--- src/rtl/mod_counter_if.sv ---
`default_nettype none
// ============================================================================
// Module   : mod_counter_if
// Brief    : Control/status bundle for mod_counter; master drives controls,
//            slave (the counter) returns count, tc and ovf.
// Revision : 1.0 - initial release
// ============================================================================
interface mod_counter_if #(
    parameter int WIDTH = 6
);
    logic             clr;
    logic             enb;
    logic             up;
    logic             load;
    logic [WIDTH-1:0] load_val;
    logic [WIDTH-1:0] count;
    logic             tc;
    logic             ovf;

    modport master (
        output clr, enb, up, load, load_val,
        input  count, tc, ovf
    );

    modport slave (
        input  clr, enb, up, load, load_val,
        output count, tc, ovf
    );
endinterface
`default_nettype wire

--- src/rtl/mod_counter.sv ---
`default_nettype none
// ============================================================================
// Module   : mod_counter
// Brief    : Modulo-N up/down counter with clear, clamped load, wrap or
//            saturate, terminal count and sticky overflow. Optional enable
//            prescaler built when CNT_PRESCALE_EN is defined.
// Revision : 1.0 - initial release
// ============================================================================
module mod_counter #(
    parameter int WIDTH    = 6,
    parameter int MODULUS  = 64,
    parameter int SATURATE = 0,
    parameter int PRESCALE = 4
) (
    input  logic          clk,
    input  logic          res,
    mod_counter_if.slave  bus
);

    localparam logic [WIDTH-1:0] c_max = WIDTH'(MODULUS - 1);

    generate
        if (MODULUS < 2 || longint'(MODULUS) > (longint'(1) << WIDTH)) begin : g_bad_modulus
            $error("mod_counter: MODULUS must satisfy 2 <= MODULUS <= 2**WIDTH");
        end
        if (PRESCALE < 1) begin : g_bad_prescale
            $error("mod_counter: PRESCALE must be >= 1");
        end
    endgenerate

    logic [WIDTH-1:0] r_count;
    logic             r_ovf;
    logic             w_pre_term;
    logic             w_at_bound;
    logic             w_step;

`ifdef CNT_PRESCALE_EN
    localparam int              c_pw       = (PRESCALE > 1) ? $clog2(PRESCALE) : 1;
    localparam logic [c_pw-1:0] c_pre_last = c_pw'(PRESCALE - 1);

    logic [c_pw-1:0] r_pre;

    assign w_pre_term = (r_pre == c_pre_last);

    always_ff @(posedge clk or negedge res) begin
        if (!res) begin
            r_pre <= '0;
        end else if (bus.clr || bus.load) begin
            r_pre <= '0;
        end else if (bus.enb) begin
            r_pre <= w_pre_term ? '0 : r_pre + c_pw'(1);
        end
    end
`else
    assign w_pre_term = 1'b1;
`endif

    // Boundary depends on direction only; tc fires on the edge that wraps/saturates.
    assign w_at_bound = bus.up ? (r_count == c_max) : (r_count == '0);
    assign w_step     = bus.enb & ~bus.clr & ~bus.load & w_pre_term;

    always_ff @(posedge clk or negedge res) begin
        if (!res) begin
            r_count <= '0;
            r_ovf   <= 1'b0;
        end else if (bus.clr) begin
            r_count <= '0;
            r_ovf   <= 1'b0;
        end else if (bus.load) begin
            r_count <= (bus.load_val > c_max) ? c_max : bus.load_val;
        end else if (w_step) begin
            if (w_at_bound) begin
                r_ovf <= 1'b1;
                if (SATURATE == 0) begin
                    r_count <= bus.up ? '0 : c_max;
                end
            end else begin
                r_count <= bus.up ? r_count + WIDTH'(1) : r_count - WIDTH'(1);
            end
        end
    end

    assign bus.count = r_count;
    assign bus.ovf   = r_ovf;
    assign bus.tc    = w_step & w_at_bound;

endmodule
`default_nettype wire

--- src/flat_wrapper.sv ---
// flat-port wrapper written by rule: the top's interface ports become plain ports
module mod_counter_flat 
#(
    parameter int WIDTH    = 6,
    parameter int MODULUS  = 64,
    parameter int SATURATE = 0,
    parameter int PRESCALE = 4
)
  (clk, res, bus_clr, bus_enb, bus_up, bus_load, bus_load_val, bus_count, bus_tc, bus_ovf);
  mod_counter_if #(.WIDTH(WIDTH)) bus_i ();
  input  logic clk;
  input  logic res;
  input wire logic [$bits(bus_i.clr)-1:0] bus_clr;
  input wire logic [$bits(bus_i.enb)-1:0] bus_enb;
  input wire logic [$bits(bus_i.up)-1:0] bus_up;
  input wire logic [$bits(bus_i.load)-1:0] bus_load;
  input wire logic [$bits(bus_i.load_val)-1:0] bus_load_val;
  output wire logic [$bits(bus_i.count)-1:0] bus_count;
  output wire logic [$bits(bus_i.tc)-1:0] bus_tc;
  output wire logic [$bits(bus_i.ovf)-1:0] bus_ovf;
  assign bus_i.clr = bus_clr;
  assign bus_i.enb = bus_enb;
  assign bus_i.up = bus_up;
  assign bus_i.load = bus_load;
  assign bus_i.load_val = bus_load_val;
  assign bus_count = bus_i.count;
  assign bus_tc = bus_i.tc;
  assign bus_ovf = bus_i.ovf;
  mod_counter #(.WIDTH(WIDTH), .MODULUS(MODULUS), .SATURATE(SATURATE), .PRESCALE(PRESCALE)) u_core (.clk(clk), .res(res), .bus(bus_i));
endmodule
--- config.mk ---
export PLATFORM = ihp-sg13g2
export DESIGN_NAME = mod_counter_flat
export DESIGN_NICKNAME = d
export VERILOG_FILES = /design/src/rtl/mod_counter_if.sv /design/src/rtl/mod_counter.sv /design/src/flat_wrapper.sv
export SDC_FILE = /design/constraint.sdc
export NUM_CORES = 1
export LEC_CHECK = 0
export ABC_AREA = 1
export BUFFER_PORTS_ARGS = -buffer_cell sg13g2_buf_2
export CORE_AREA = 22 22 85 88
export DETAILED_ROUTE_END_ITERATION = 10
export DIE_AREA = 0 0 107 110
export GPL_ROUTABILITY_DRIVEN = 1
export SYNTH_ARGS = -nofsm -noshare
export SYNTH_HDL_FRONTEND = slang
export SYNTH_SLANG_ARGS = --single-unit
--- constraint.sdc ---
create_clock -name clk -period 2.06 [get_ports clk]
set_clock_uncertainty 0.2 [all_clocks]
set_input_delay 0.103 -clock clk [delete_from_list [all_inputs] [get_ports clk]]
set_output_delay 0.103 -clock clk [all_outputs]
set_load 0.005 [all_outputs]
# ---- Word level (Yosys, flattened, before mapping)
# Cells that the tools add are included.
dict set report op_classes {
  reduce_logical 5
  n_mul 0
  addsub 2
  mux 11
  n_lt_le_gt_ge 0
  bitwise 5
  shift 0
  n_div 0
  n_eq_ne 2
}
# cell count
set ops {}
lappend ops {{$mux 6} 6}
lappend ops {{$add 6x1->6 const B} 1}
lappend ops {{$eq 6x6->1 const B} 1}
lappend ops {{$logic_not 6->1} 1}
lappend ops {{$sub 6x1->6 const B} 1}
lappend ops {{$mux 1} 5}
lappend ops {{$reduce_bool 2->1} 2}
lappend ops {{$and 1x1->1} 3}
lappend ops {{$reduce_and 3->1} 1}
lappend ops {{$reduce_bool 3->1} 1}
lappend ops {{$ne 2x2->1 const B} 1}
lappend ops {{$not 1->1} 2}
dict set report totals {
  word_cells 27
  mem_bits_rw 0
  mem_bits_ro 0
  latch_bits 0
  in_bits 12
  memories 0
  out_inout_bits 8
  ff_bits 7
}

# ---- Depth between registers and ports, before layout
# Gate-level depths: netlist (run 1).
dict set report logic_depth {
  depth_word 6
  mapped_depth 10
  depth_no_buf 9
}

# ---- Least setup slack after synthesis (run 1)
# OpenSTA, ideal clock, no wires.
dict set report synth_timing {
  kind {reg2reg}
  startpoint {reg u_core.r_count[1] (netlist: u_core.bus.count[1])}
  endpoint {reg u_core.r_count[4] (netlist: u_core.bus.count[4])}
  setup_slack_ns 1.056
  path_stages_with_launch 10
  t_arrival_ns 0.685
  setup_ns 0.119
  synth_period_minus_slack_ns 1.004
  n_path_buf 0
  t_required_ns 1.741
  path_cell_list {dfrbpq_1 inv_1 nor2_1 a21oi_2 nor2b_1 nor3_1 nor2b_1 nand2_1 nand2_1 nand2_1}
}
dict set report synth_between {
  elab_chain_cells 6
  elab_cells_between_ends 10
  cone_classes {add/sub: 2; eq/ne: 1; mux: 6; reduce/logical: 1}
}
# item line_no
set synth_lines {}
lappend synth_lines {{start, declared} mod_counter.sv:31} ;# logic [WIDTH-1:0] r_count;
lappend synth_lines {{start signal, assigned} mod_counter.sv:70} ;# r_count <= (bus.load_val > c_max) ? c_max : bus.load_val;
lappend synth_lines {{start signal, assigned} mod_counter.sv:75} ;# r_count <= bus.up ? '0 : c_max;
lappend synth_lines {{start signal, assigned} mod_counter.sv:78} ;# r_count <= bus.up ? r_count + WIDTH'(1) : r_count - WIDTH'(1);
lappend synth_lines {{$sub 6x1->6 (tied with other cells)} mod_counter.sv:78}
lappend synth_lines {{$mux 6 / $mux 1 (equally long branches)} {mod_counter.sv:78, mod_counter.sv:59}}
lappend synth_lines {{$mux 6 *} mod_counter.sv:72} ;# if (w_at_bound) begin
lappend synth_lines {{$mux 6 *} mod_counter.sv:71} ;# end else if (w_step) begin
lappend synth_lines {{$mux 6 *} mod_counter.sv:69} ;# end else if (bus.load) begin
lappend synth_lines {{$mux 6 *} mod_counter.sv:66} ;# end else if (bus.clr) begin
# Mark *: on every way between the ends. The rest lies on a longest branch, timed or not. The select of a mux whose other input is x is not followed.
# A chain may end at the register's enable or synchronous reset.

# ---- Final worst setup path (run 1)
dict set report layout_timing {
  startpoint {in bus_clr}
  endpoint {reg u_core.r_count[3] (netlist: u_core.bus.count[3])}
}
dict set report layout_between {
  elab_chain_cells 4
  elab_cells_between_ends 5
  cone_classes {mux: 1; bitwise: 3; reduce/logical: 1}
}
# item line_no
set layout_lines {}
lappend layout_lines {{start, declared} flat_wrapper.sv:13} ;# input wire logic [$bits(bus_i.clr)-1:0] bus_clr;
lappend layout_lines {{$not 1->1} mod_counter.sv:60} ;# assign w_step = bus.enb & ~bus.clr & ~bus.load & w_pre_term;
lappend layout_lines {{$and 1x1->1 (2 in a row)} mod_counter.sv:60}
lappend layout_lines {{$reduce_bool 3->1 (no source line)} -}
# Several ways; a longest one is shown, not always the timed one.

==> results of run 1 <==
worst min-delay path: stages:
cell	delay, ns
sg13g2_buf_2	0.06
sg13g2_inv_1	0.03
sg13g2_a21oi_1	0.06
sg13g2_nand2_1	0.04
sg13g2_nand2_1	0.04
sequential cells by signal, indices dropped and copies added, names as in the netlist:
name              flops
u_core.bus.count      6
u_core.bus.ovf        1
cell usage in the layout (no fill, tap or decap), types with 4 or more instances in the layout:
master	synthesis	routed
sg13g2_a21oi_1	4	4
sg13g2_buf_2	0	22
sg13g2_dfrbpq_1	7	7
sg13g2_dlygate4sd3_1	0	5
sg13g2_inv_1	14	15
sg13g2_nand2_1	17	17
sg13g2_nand2b_1	5	5
sg13g2_nand3_1	8	8
sg13g2_nor2_1	6	6
sg13g2_o21ai_1	10	10
sg13g2_xor2_1	4	4
per-stage QoR:
step / cells / power (mW) / hold slack (ns)
finish: 118 / 0.361 / 0.00232
global route: 118 / 0.382 / 0.00132
CTS: 118 / 0.362 / 0.00202
detailed placement: 109 / 0.296 / 0.0776
global placement: 109 / 0.294 / 0.0673
floorplan: 90 / 0.267 / -0.0161
logic make-up (layout without fill, tap and decap cells):
group | Yosys count | count (layout) | synth area share (%)
AND/OR/NAND/NOR | 48 | 48 | 37.6
buffers and inverters | 16 | 44 | 12.2
AO/OA/AOI/OAI | 15 | 15 | 13.1
flip-flops | 7 | 7 | 31.7
XOR/XNOR | 4 | 4 | 5.37
power groups by stage:
stage	clock (mW)	sequential, mW	combinational (mW)
6_report	0.0617	0.210	0.0893
5_1_grt	0.0695	0.212	0.100
4_1_cts	0.0612	0.211	0.0899
3_5_place_dp	0	0.213	0.0827
3_3_place_gp	0	0.212	0.0821
2_1_floorplan	0	0.210	0.0566
worst paths after layout:
check | startpoint | end | cells past startpoint
max in group asynchronous | res | u_core.bus.count[1]$_DFFE_PN0P_ | 2
min in group asynchronous | res | u_core.bus.count[3]$_DFFE_PN0P_ | 2
hold / removal | bus_load_val[5] | u_core.bus.count[5]$_DFFE_PN0P_ | 5
hold reg to reg | u_core.bus.ovf$_DFFE_PN0P_ | u_core.bus.ovf$_DFFE_PN0P_ | 2
setup reg to reg | u_core.bus.count[0]$_DFFE_PN0P_ | u_core.bus.count[3]$_DFFE_PN0P_ | 7
setup / recovery | bus_clr | u_core.bus.count[3]$_DFFE_PN0P_ | 9
metal layers:
metal	part of all wire, %	track usage [%]	wire length [um]
Metal4	0.77	0	19
Metal5	0	0	0
Metal3	36	4.33	897
Metal2	63	8.09	1550
repair_timing:
action | 4_1_cts | 5_1_grt
hold endpoints to repair | 11 | 0
hold buffers | 5 | 0
resized for setup | 0 | 0
area by class of cell:
type                       instances  area [um^2]
clock buffer                       3         27.2
multi-input combinational         67          606
clock inverter                     1         5.44
inverter                          15         87.1
fill                             297         2710
timing repair buffer              25          261
sequential                         7          343
==> results.yml, run 1 <==
run_status:
  outcome: "completed"
pwr:
  p_sw_share_pct: 24.3
  power-per-cell-area_nw_per_um2: 272
  relative_contribution_of_the_clock_network_to_total_power_pct: 17.1
  p_sw_uw: 88.0
  power.leakage_nw: 171
  vdd_ir_drop_max_mv: 3.25
  cell_internal_pwr_uw: 273
  power_frac_seq_pct: 58.2
  power.share.combinational_pct: 24.7
die:
  num_rows: 17
  io_pins: 20
  die_width_um: 107
  initial_utilization_pct: 26.8
  fp.dieArea_um2: 11800
  placeableCoreArea_um2: 4040
  taps: 0
  dieHeight_um: 110
route:
  drt.antenna.violating_nets: 0
  wire_per_inst_um: 20.9
  routed-via-count: 609
  viasPerCell: 5.16
  total_wirelength_of_the_detailed_routed_design_um: 2470
  drt-pass1-iter-count: 4
  drt_iter0_markers: 21
  drt_drc_violations_left: 0
yosys:
  yosys-top-cells-area: "sg13g2_dfrbpq_1 (32%), sg13g2_nand2_1 (11%), sg13g2_o21ai_1 (8.4%)"
  mappedNetlistNets: 102
  ys_seq_area_share_pct: 31.7
  syn_area_per_cell_um2: 12.0
  synthDominantCellAreaShare_pct: 31.7
  yosys.cell_types.count: 19
  yosys.cell_count.top_type: "sg13g2_nand2_1"
  yosys_warnings: 1
  synthesis.instances: 90
  ys.flop_type: "sg13g2_dfrbpq_1"
  ys_seq_elements: 7
  cell_area_after_technology_mapping_um2: 1080
  yosys-top-cells-count: "sg13g2_nand2_1 (17), sg13g2_inv_1 (14), sg13g2_o21ai_1 (10)"
  synth.largest_area_cell: "sg13g2_dfrbpq_1"
layout:
  drive_gt1_share_pct: 23.7
  insertedDiodeCount: 0
  final_util_pct: 32.9
  finalInstanceArea_um2: 1330
  synthToLayoutAreaGrowth_pct: 23.0
  nNetsFinal: 131
worst_setup_path:
  crit_path_end_kind: "flip-flop"
  setup.worst_path.start_class: "input pin"
  max_stage_delay_ns: 0.37
  crit_chain: "dlygate4sd3_1 > buf_2 > nor2_1 > inv_1 > nor2_2 > nor2_2 > o21ai_1 > o21ai_1 > dlygate4sd3_1"
  cp.required_ns: 1.90
  critPathSlowestCell: "sg13g2_dlygate4sd3_1"
  critical_path.top_delay_family: "buffers and inverters"
  data_arrival_time_of_the_critical_path_ns: 1.42
  reg2reg_slack_ns: 0.62
  crit_fanout: 5
  worstSetupPathType: "input pin to flip-flop"
  crit_buf_inv: 4
placed_design:
  placement.io_buffers: 19
  place_ws_ns: 0.819
  dpl-instance-area_um2: 1220
  hpwl_um: 1960
  weighted_congestion_at_the_end_of_routability_driven_global_placement: 0.489
clock_tree:
  root_buffer_selected_by_cts: "sg13g2_buf_2"
  ctsLongestPathBuffers: 2
  tritoncts_clock_tree: "done"
  clock_tree.htree_level_count: 1
  cts_bufs_inserted: 3
  cts.sinks: 7
  postCtsSetupBuffers: 0
  clock_latency_ns: 0.15
  worst_setup_hold_path_clk_slew_ns: 0.05
flow_run:
  maxCapViolations: 0
timing:
  period_share_pct: 76.5
  drv_fanout: 0
  timing.final.ws_setup_ns: 0.484
  drv_slew: 0
  tightestPinTransition_ns: 0.215
  hold_violations: 0
  final.setup.tns_ns: 0
  min_period_ns: 1.58
  rsz0062_at_grt: "false"
  setup_viol_count_final: 0
  max_clock_freq_mhz: 635
  timing.slew.headroom_pct: 91.4
global_route:
  grt_pass1_vias: 625
  grt_first_pass_wirelength_um: 3780
  grt_antenna_before_repair: 0
  grt_util_all_layers_pct: 3.00
  grt_max_degree: 9
  globalRoute.totalOverflow: 0
hold_path:
  class_of_the_worst_hold_path: "input pin to flip-flop"
(Power assumes the default switching activity.)
==> run 2, diff against run 1 <==
--- a/config.mk
+++ b/config.mk
@@ -5,7 +5,7 @@
 export SDC_FILE = /design/constraint.sdc
 export NUM_CORES = 1
 export LEC_CHECK = 0
-export ABC_AREA = 1
+export ABC_AREA = 0
 export BUFFER_PORTS_ARGS = -buffer_cell sg13g2_buf_2
 export CORE_AREA = 22 22 85 88
 export DETAILED_ROUTE_END_ITERATION = 10
==> constraint.sdc (replaced) <==
create_clock -name clk -period 1.3 [get_ports clk]
set_clock_uncertainty 0.2 [all_clocks]
set_input_delay 0.065 -clock clk [delete_from_list [all_inputs] [get_ports clk]]
set_output_delay 0.065 -clock clk [all_outputs]
set_load 0.005 [all_outputs]
==> run 2 against run 1 <==
Power is 46% higher. Wire length shrank 13%. Die area stayed put. Via count decreased by 20%. Global-route usage down 0.44 points. Clock-buffer cell count stayed put. Sequential power rose by 54%. First-iteration DRC count is 4.8% lower. Final area decreased by 3.7%. Core utilization decreased by 1.2 points. Critical path depth shrank 4. Worst setup slack got worse by 0.43 ns.
==> results.yml, run 2 <==
pwr:
  vdd_ir_drop_max_mv: 2.43
  power-per-cell-area_nw_per_um2: 412
  power.leakage_nw: 177
  report.power.total_uw: 528
worst_setup_path:
  timing.rr.start: "u_core.bus.count[0]$_DFFE_PN0P_"
  crit_chain: "buf_1 > xor2_1 > nand2_1 > a21oi_1 > dlygate4sd3_1"
  worstSetupPathType: "flip-flop to flip-flop"
  setup.worst_path.start_class: "flip-flop"
  data_arrival_time_of_the_critical_path_ns: 1.08
  startpoint: "u_core.bus.count[0]$_DFFE_PN0P_"
  crit_path_end_kind: "flip-flop"
  max_stage_delay_ns: 0.37
  critPathSlowestCell: "sg13g2_dlygate4sd3_1"
  crit_fanout: 6
  worst-r2r-cell-count: 5
  cp.required_ns: 1.14
timing:
  timing.final.ws_setup_ns: 0.0509
  hold_slack_ns: 0.0300
  tightestPinTransition_ns: 0.202
  min_period_ns: 1.25
  timing.slew.headroom_pct: 92.0
  final.setup.tns_ns: 0
  hold_violations: 0
  drv_slew: 0
  period_share_pct: 96.1
  max_clock_freq_mhz: 801
  setup_viol_count_final: 0
  drv_fanout: 0
route:
  total_wirelength_of_the_detailed_routed_design_um: 2160
  detailroute.wirelength.metal4_um: 2
  viasPerCell: 5.09
  metal3_routed_wl_um: 957
  drt-metal2-wl_um: 1200
  drt-pass1-iter-count: 2
  routed-via-count: 489
  drt_drc_violations_left: 0
  drt_iter0_markers: 20
  wire_per_inst_um: 22.5
  drt.antenna.violating_nets: 0
layout:
  final_util_pct: 31.7
  stdcell_count: 96
  synthToLayoutAreaGrowth_pct: 55.9
  drive_gt1_share_pct: 30.2
  layout.filler_cells: 282
  layout_common_cells: "sg13g2_buf_2 (22), sg13g2_dlygate4sd3_1 (12), sg13g2_buf_1 (7)"
  largest_register_ffs: 6
  nNetsFinal: 109
  insertedDiodeCount: 0
  final_common_cell: "sg13g2_buf_2"
  finalInstanceArea_um2: 1280
global_route:
  grt.metal4_usage_pct: 0
  grt_first_pass_wirelength_um: 3130
  grt_pass1_vias: 496
  grt_use_metal3_pct: 4.39
  grt_util_all_layers_pct: 2.56
  globalRoute.totalOverflow: 0
  top_usage_layer: "Metal2"
  grt_max_degree: 9
  grt_antenna_before_repair: 0
  grt.metal2_usage_pct: 6.00
clock_tree:
  ctsLongestPathBuffers: 2
  tritoncts_clock_tree: "done"
  cts.sinks: 7
  clock_latency_ns: 0.15
  worst_setup_hold_path_clk_slew_ns: 0.05
  clock_tree.htree_level_count: 1
  cts_bufs_inserted: 3
  root_buffer_selected_by_cts: "sg13g2_buf_2"
yosys:
  post_synth_and_or_nand_nor_area_fraction_pct: 30.7
  synth_xor_area_share_pct: 8.83
  ys_seq_area_share_pct: 41.7
  yosys-top-cells-area: "sg13g2_dfrbpq_1 (42%), sg13g2_o21ai_1 (6.6%), sg13g2_a21oi_1 (5.5%)"
  yosys_warnings: 1
  syn_area_per_cell_um2: 15.2
  cell_area_after_technology_mapping_um2: 822
  synthesis.instances: 54
  synthDominantCellAreaShare_pct: 41.7
  largest_family_of_logic_cells_by_synthesized_area: "simple AND/OR/NAND/NOR gates"
  synth_compound_area_share_pct: 16.1
  yosys-top-cells-count: "sg13g2_dfrbpq_1 (7), sg13g2_o21ai_1 (6), sg13g2_a21oi_1 (5)"
  ys_seq_elements: 7
  yosys.cell_count.top_type: "sg13g2_dfrbpq_1"
  ys.flop_type: "sg13g2_dfrbpq_1"
  mappedNetlistNets: 66
  yosys.cell_types.count: 21
  synth.largest_area_cell: "sg13g2_dfrbpq_1"
  synth_mux_area_share_pct: 0
flow_run:
  maxCapViolations: 0
placed_design:
  placement.io_buffers: 19
  weighted_congestion_at_the_end_of_routability_driven_global_placement: 0.477
  dpl-instance-area_um2: 1010
  place_ws_ns: 0.146
  placed_cells_incl_taps: 75
  hpwl_um: 1670
die:
  initial_utilization_pct: 20.3
  fp.dieArea_um2: 11800
  dieHeight_um: 110
  taps: 0
  num_rows: 17
  placeableCoreArea_um2: 4040
  die_width_um: 107
  io_pins: 20
hold_path:
  class_of_the_worst_hold_path: "input pin to flip-flop"
  min_delay_path_depth: 3
  hp-start: "bus_load"
run_status:
  outcome: "completed"
[run 2: changes by cell type after synthesis, moves of 3 or more]
cell	change
sg13g2_a22oi_1	+3
sg13g2_nand2_1	-14
sg13g2_nand3_1	-4
sg13g2_o21ai_1	-4
sg13g2_nand2b_1	-4
sg13g2_inv_1	-10
sg13g2_nor2_2	-3
[run 2: power by group]
group / internal, mW / switching [mW] / total (mW)
registers: 0.310 / 0.0122 / 0.323
clock network: 0.0479 / 0.0505 / 0.0985
logic: 0.0623 / 0.0439 / 0.106
[run 2: cells by family (layout without fill, tap and decap cells)]
logic type / Yosys count / in the layout
xor gates and xnor gates: 5 / 5
DFF: 7 / 7
and+or+nand+nor: 24 / 24
buffers and inverters: 4 / 46
AOI/OAI and AO/OA: 14 / 14
[run 2: area by class of cell]
type,instances,area [um^2],area share (%)
clock buffers,3,27.2,2.12
clock inverters,1,5.44,0.425
inverters,4,23.6,1.84
multi-input cells,43,457,35.7
flip-flops and latches,7,348,27.2
repair buffers,38,419,32.7
[run 2: what timing repair did]
item                                    CTS  global route
endpoints found under the setup margin    1             1
pin swaps                                 0             2
hold buffers                             12             0
endpoints found under the hold margin    14             0
gates resized for setup                   2             2
setup buffers                             0             5
[run 2: worst max-delay path, delay by kind of cell (launching register included)]
family          cells  cell delay, ns
compound gates      1            0.08
buf+inv             2            0.46
xor+xnor            1            0.11
simple gates        1            0.07
flops               1            0.22
[run 2: path summary, 6_finish.rpt]
check / endpoint / slack (ns)
max: u_core.bus.count[0]$_DFFE_PN0P_ / 0.05
min: u_core.bus.count[2]$_DFFE_PN0P_ / 0.03
max reg2reg: u_core.bus.count[0]$_DFFE_PN0P_ / 0.05
min reg2reg: u_core.bus.ovf$_DFFE_PN0P_ / 0.09
max in group asynchronous: u_core.bus.count[1]$_DFFE_PN0P_ / 0.55
min in group asynchronous: u_core.bus.count[2]$_DFFE_PN0P_ / 0.32
[run 2: per-layer routing]
metal	vias to the layer above	share of wire, %
Metal1	287	-
Metal3	2	44
Metal2	200	55
Metal4	0	0.093
Metal5	-	0
==> run 3, diff against run 2 <==
--- a/config.mk
+++ b/config.mk
@@ -11,6 +11,7 @@
 export DETAILED_ROUTE_END_ITERATION = 10
 export DIE_AREA = 0 0 107 110
 export GPL_ROUTABILITY_DRIVEN = 1
+export PLACE_DENSITY = 0.45
 export SYNTH_ARGS = -nofsm -noshare
 export SYNTH_HDL_FRONTEND = slang
 export SYNTH_SLANG_ARGS = --single-unit
==> run 3 against run 2 <==
Final area is 1.3% lower. Clock-buffer cell count stayed put. First-iteration DRC count is 5.0% lower. Critical path depth stayed put. Via count is 3.7% higher. Largest cell class unchanged. Worst setup slack better by 0.011 ns.
==> results.yml, run 3 (synthesized netlist as in run 2, its figures left out) <==
die:
  num_rows: 17
  initial_utilization_pct: 20.3
  taps: 0
  placeableCoreArea_um2: 4040
  fp.dieArea_um2: 11800
  dieHeight_um: 110
  die_width_um: 107
  io_pins: 20
route:
  wire_per_inst_um: 22.5
  metal3_routed_wl_um: 992
  drt_iter0_markers: 19
  total_wirelength_of_the_detailed_routed_design_um: 2120
  detailroute.wirelength.metal4_um: 25
  viasPerCell: 5.39
  drt.antenna.violating_nets: 0
  drt_drc_violations_left: 0
  drt-metal2-wl_um: 1100
  drt-pass1-iter-count: 3
  routed-via-count: 507
worst_setup_path:
  crit_fanout: 5
  crit_chain: "and4_2 > and3_1 > a22oi_1 > nor2_1 > buf_2"
  crit_path_end_kind: "output port"
  crit_buf_inv: 1
  critPathSlowestCell: "sg13g2_dfrbpq_2"
  cp.required_ns: 1.03
  data_arrival_time_of_the_critical_path_ns: 0.97
  critical_path.top_delay_family: "simple AND/OR/NAND/NOR gates"
  setup.worst_path.start_class: "flip-flop"
  end_point_of_the_critical_path: "bus_tc"
  reg2reg_slack_ns: 0.16
  max_stage_delay_ns: 0.22
  worstSetupPathType: "flip-flop to output port"
  startpoint: "u_core.bus.count[0]$_DFFE_PN0P_"
  timing.rr.start: "u_core.bus.count[0]$_DFFE_PN0P_"
  cp_num_cells: 5
  worstReg2RegEnd: "u_core.bus.ovf$_DFFE_PN0P_"
  worst-r2r-cell-count: 5
flow_run:
  maxCapViolations: 0
pwr:
  vdd_ir_drop_max_mv: 2.70
  power-per-cell-area_nw_per_um2: 416
  report.power.total_uw: 526
  power.leakage_nw: 177
timing:
  drv_slew: 0
  rsz0062_at_grt: "false"
  timing.final.ws_setup_ns: 0.0620
  drv_fanout: 0
  setup_viol_count_final: 0
  timing.slew.headroom_pct: 92.1
  hold_violations: 0
  hold_slack_ns: 0.0312
  min_period_ns: 1.24
  tightestPinTransition_ns: 0.199
  period_share_pct: 95.2
  final.setup.tns_ns: 0
  max_clock_freq_mhz: 808
clock_tree:
  worst_setup_hold_path_clk_slew_ns: 0.05
  root_buffer_selected_by_cts: "sg13g2_buf_2"
  clock_latency_ns: 0.15
  cts_bufs_inserted: 3
  ctsLongestPathBuffers: 2
  cts.sinks: 7
  clock_tree.htree_level_count: 1
  tritoncts_clock_tree: "done"
layout:
  layout.filler_cells: 290
  drive_gt1_share_pct: 29.8
  largest_register_ffs: 6
  insertedDiodeCount: 0
  nNetsFinal: 107
  final_common_cell: "sg13g2_buf_2"
  layout_common_cells: "sg13g2_buf_2 (22), sg13g2_dlygate4sd3_1 (12), sg13g2_o21ai_1 (6)"
  synthToLayoutAreaGrowth_pct: 53.9
placed_design:
  place_ws_ns: 0.122
  hpwl_um: 1610
  placement.io_buffers: 19
  weighted_congestion_at_the_end_of_routability_driven_global_placement: 0.493
global_route:
  globalRoute.totalOverflow: 0
  grt_first_pass_wirelength_um: 3310
  grt_antenna_before_repair: 0
  grt_util_all_layers_pct: 2.61
  grt_max_degree: 9
  grt_pass1_vias: 546
hold_path:
  hp-start: "bus_load"
  class_of_the_worst_hold_path: "input pin to flip-flop"
run_status:
  outcome: "completed"
run 3: per-stage QoR:
| stage | instance area (um^2) | cells | utilization (%) |
|---|---|---|---|
| after floorplan | 822 | 54 | - |
| after global placement | 1010 | 75 | 25.0 |
| after detailed placement | 1010 | 75 | 25.0 |
| after CTS | 1240 | 91 | 30.7 |
| after global routing | 1260 | 94 | 31.3 |
| final | 1260 | 94 | 31.3 |
run 3: worst min-delay path, stage by stage:
cell and delay, ns:
sg13g2_buf_2 0.08, sg13g2_nor2_1 0.07, sg13g2_o21ai_1 0.06, sg13g2_and4_1 0.08
run 3: worst min-delay path by stage:
| stage | slack, ns | cells past startpoint | end |
|---|---|---|---|
| after CTS | 0.02 | 4 | u_core.bus.count[5]$_DFFE_PN0P_ |
| after floorplan | -0.08 | 1 | u_core.bus.count[0]$_DFFE_PN0P_ |
| after global routing | 0.07 | 4 | u_core.bus.ovf$_DFFE_PN0P_ |
| after detailed placement | 0.0007 | 2 | u_core.bus.count[0]$_DFFE_PN0P_ |
| final | 0.03 | 4 | u_core.bus.count[5]$_DFFE_PN0P_ |
| after global placement | 0.003 | 2 | u_core.bus.count[0]$_DFFE_PN0P_ |
run 3: layout make-up:
class | count | area, um^2 | area share (%)
inverter | 4 | 21.8 | 1.72
timing repair buffer | 36 | 405 | 32.0
multi-input combinational | 43 | 457 | 36.2
sequential | 7 | 348 | 27.5
clock buffer | 3 | 27.2 | 2.15
clock inverter | 1 | 5.44 | 0.430
run 3: repair_timing:
item	4_1_cts	5_1_grt
endpoints found under the setup margin	1	1
hold buffers	12	0
pin swaps	0	1
setup buffers	0	3
gates resized for setup	2	1
cloned	0	0
endpoints found under the hold margin	14	0
run 3: power breakdown:
part           switching [mW]  total, mW  internal, mW
Combinational          0.0409      0.102        0.0607
Clock                  0.0532      0.101        0.0480
Sequential             0.0128      0.323         0.310
Total                   0.107      0.526         0.419
run 3: per-layer routing:
layer	GRT usage [%]	vias to the layer above	share of wire [%]
Metal5	0	-	0
Metal4	0	0	1.2
Metal3	4.43	8	47
Metal2	6.21	218	52
Metal1	-	281	-
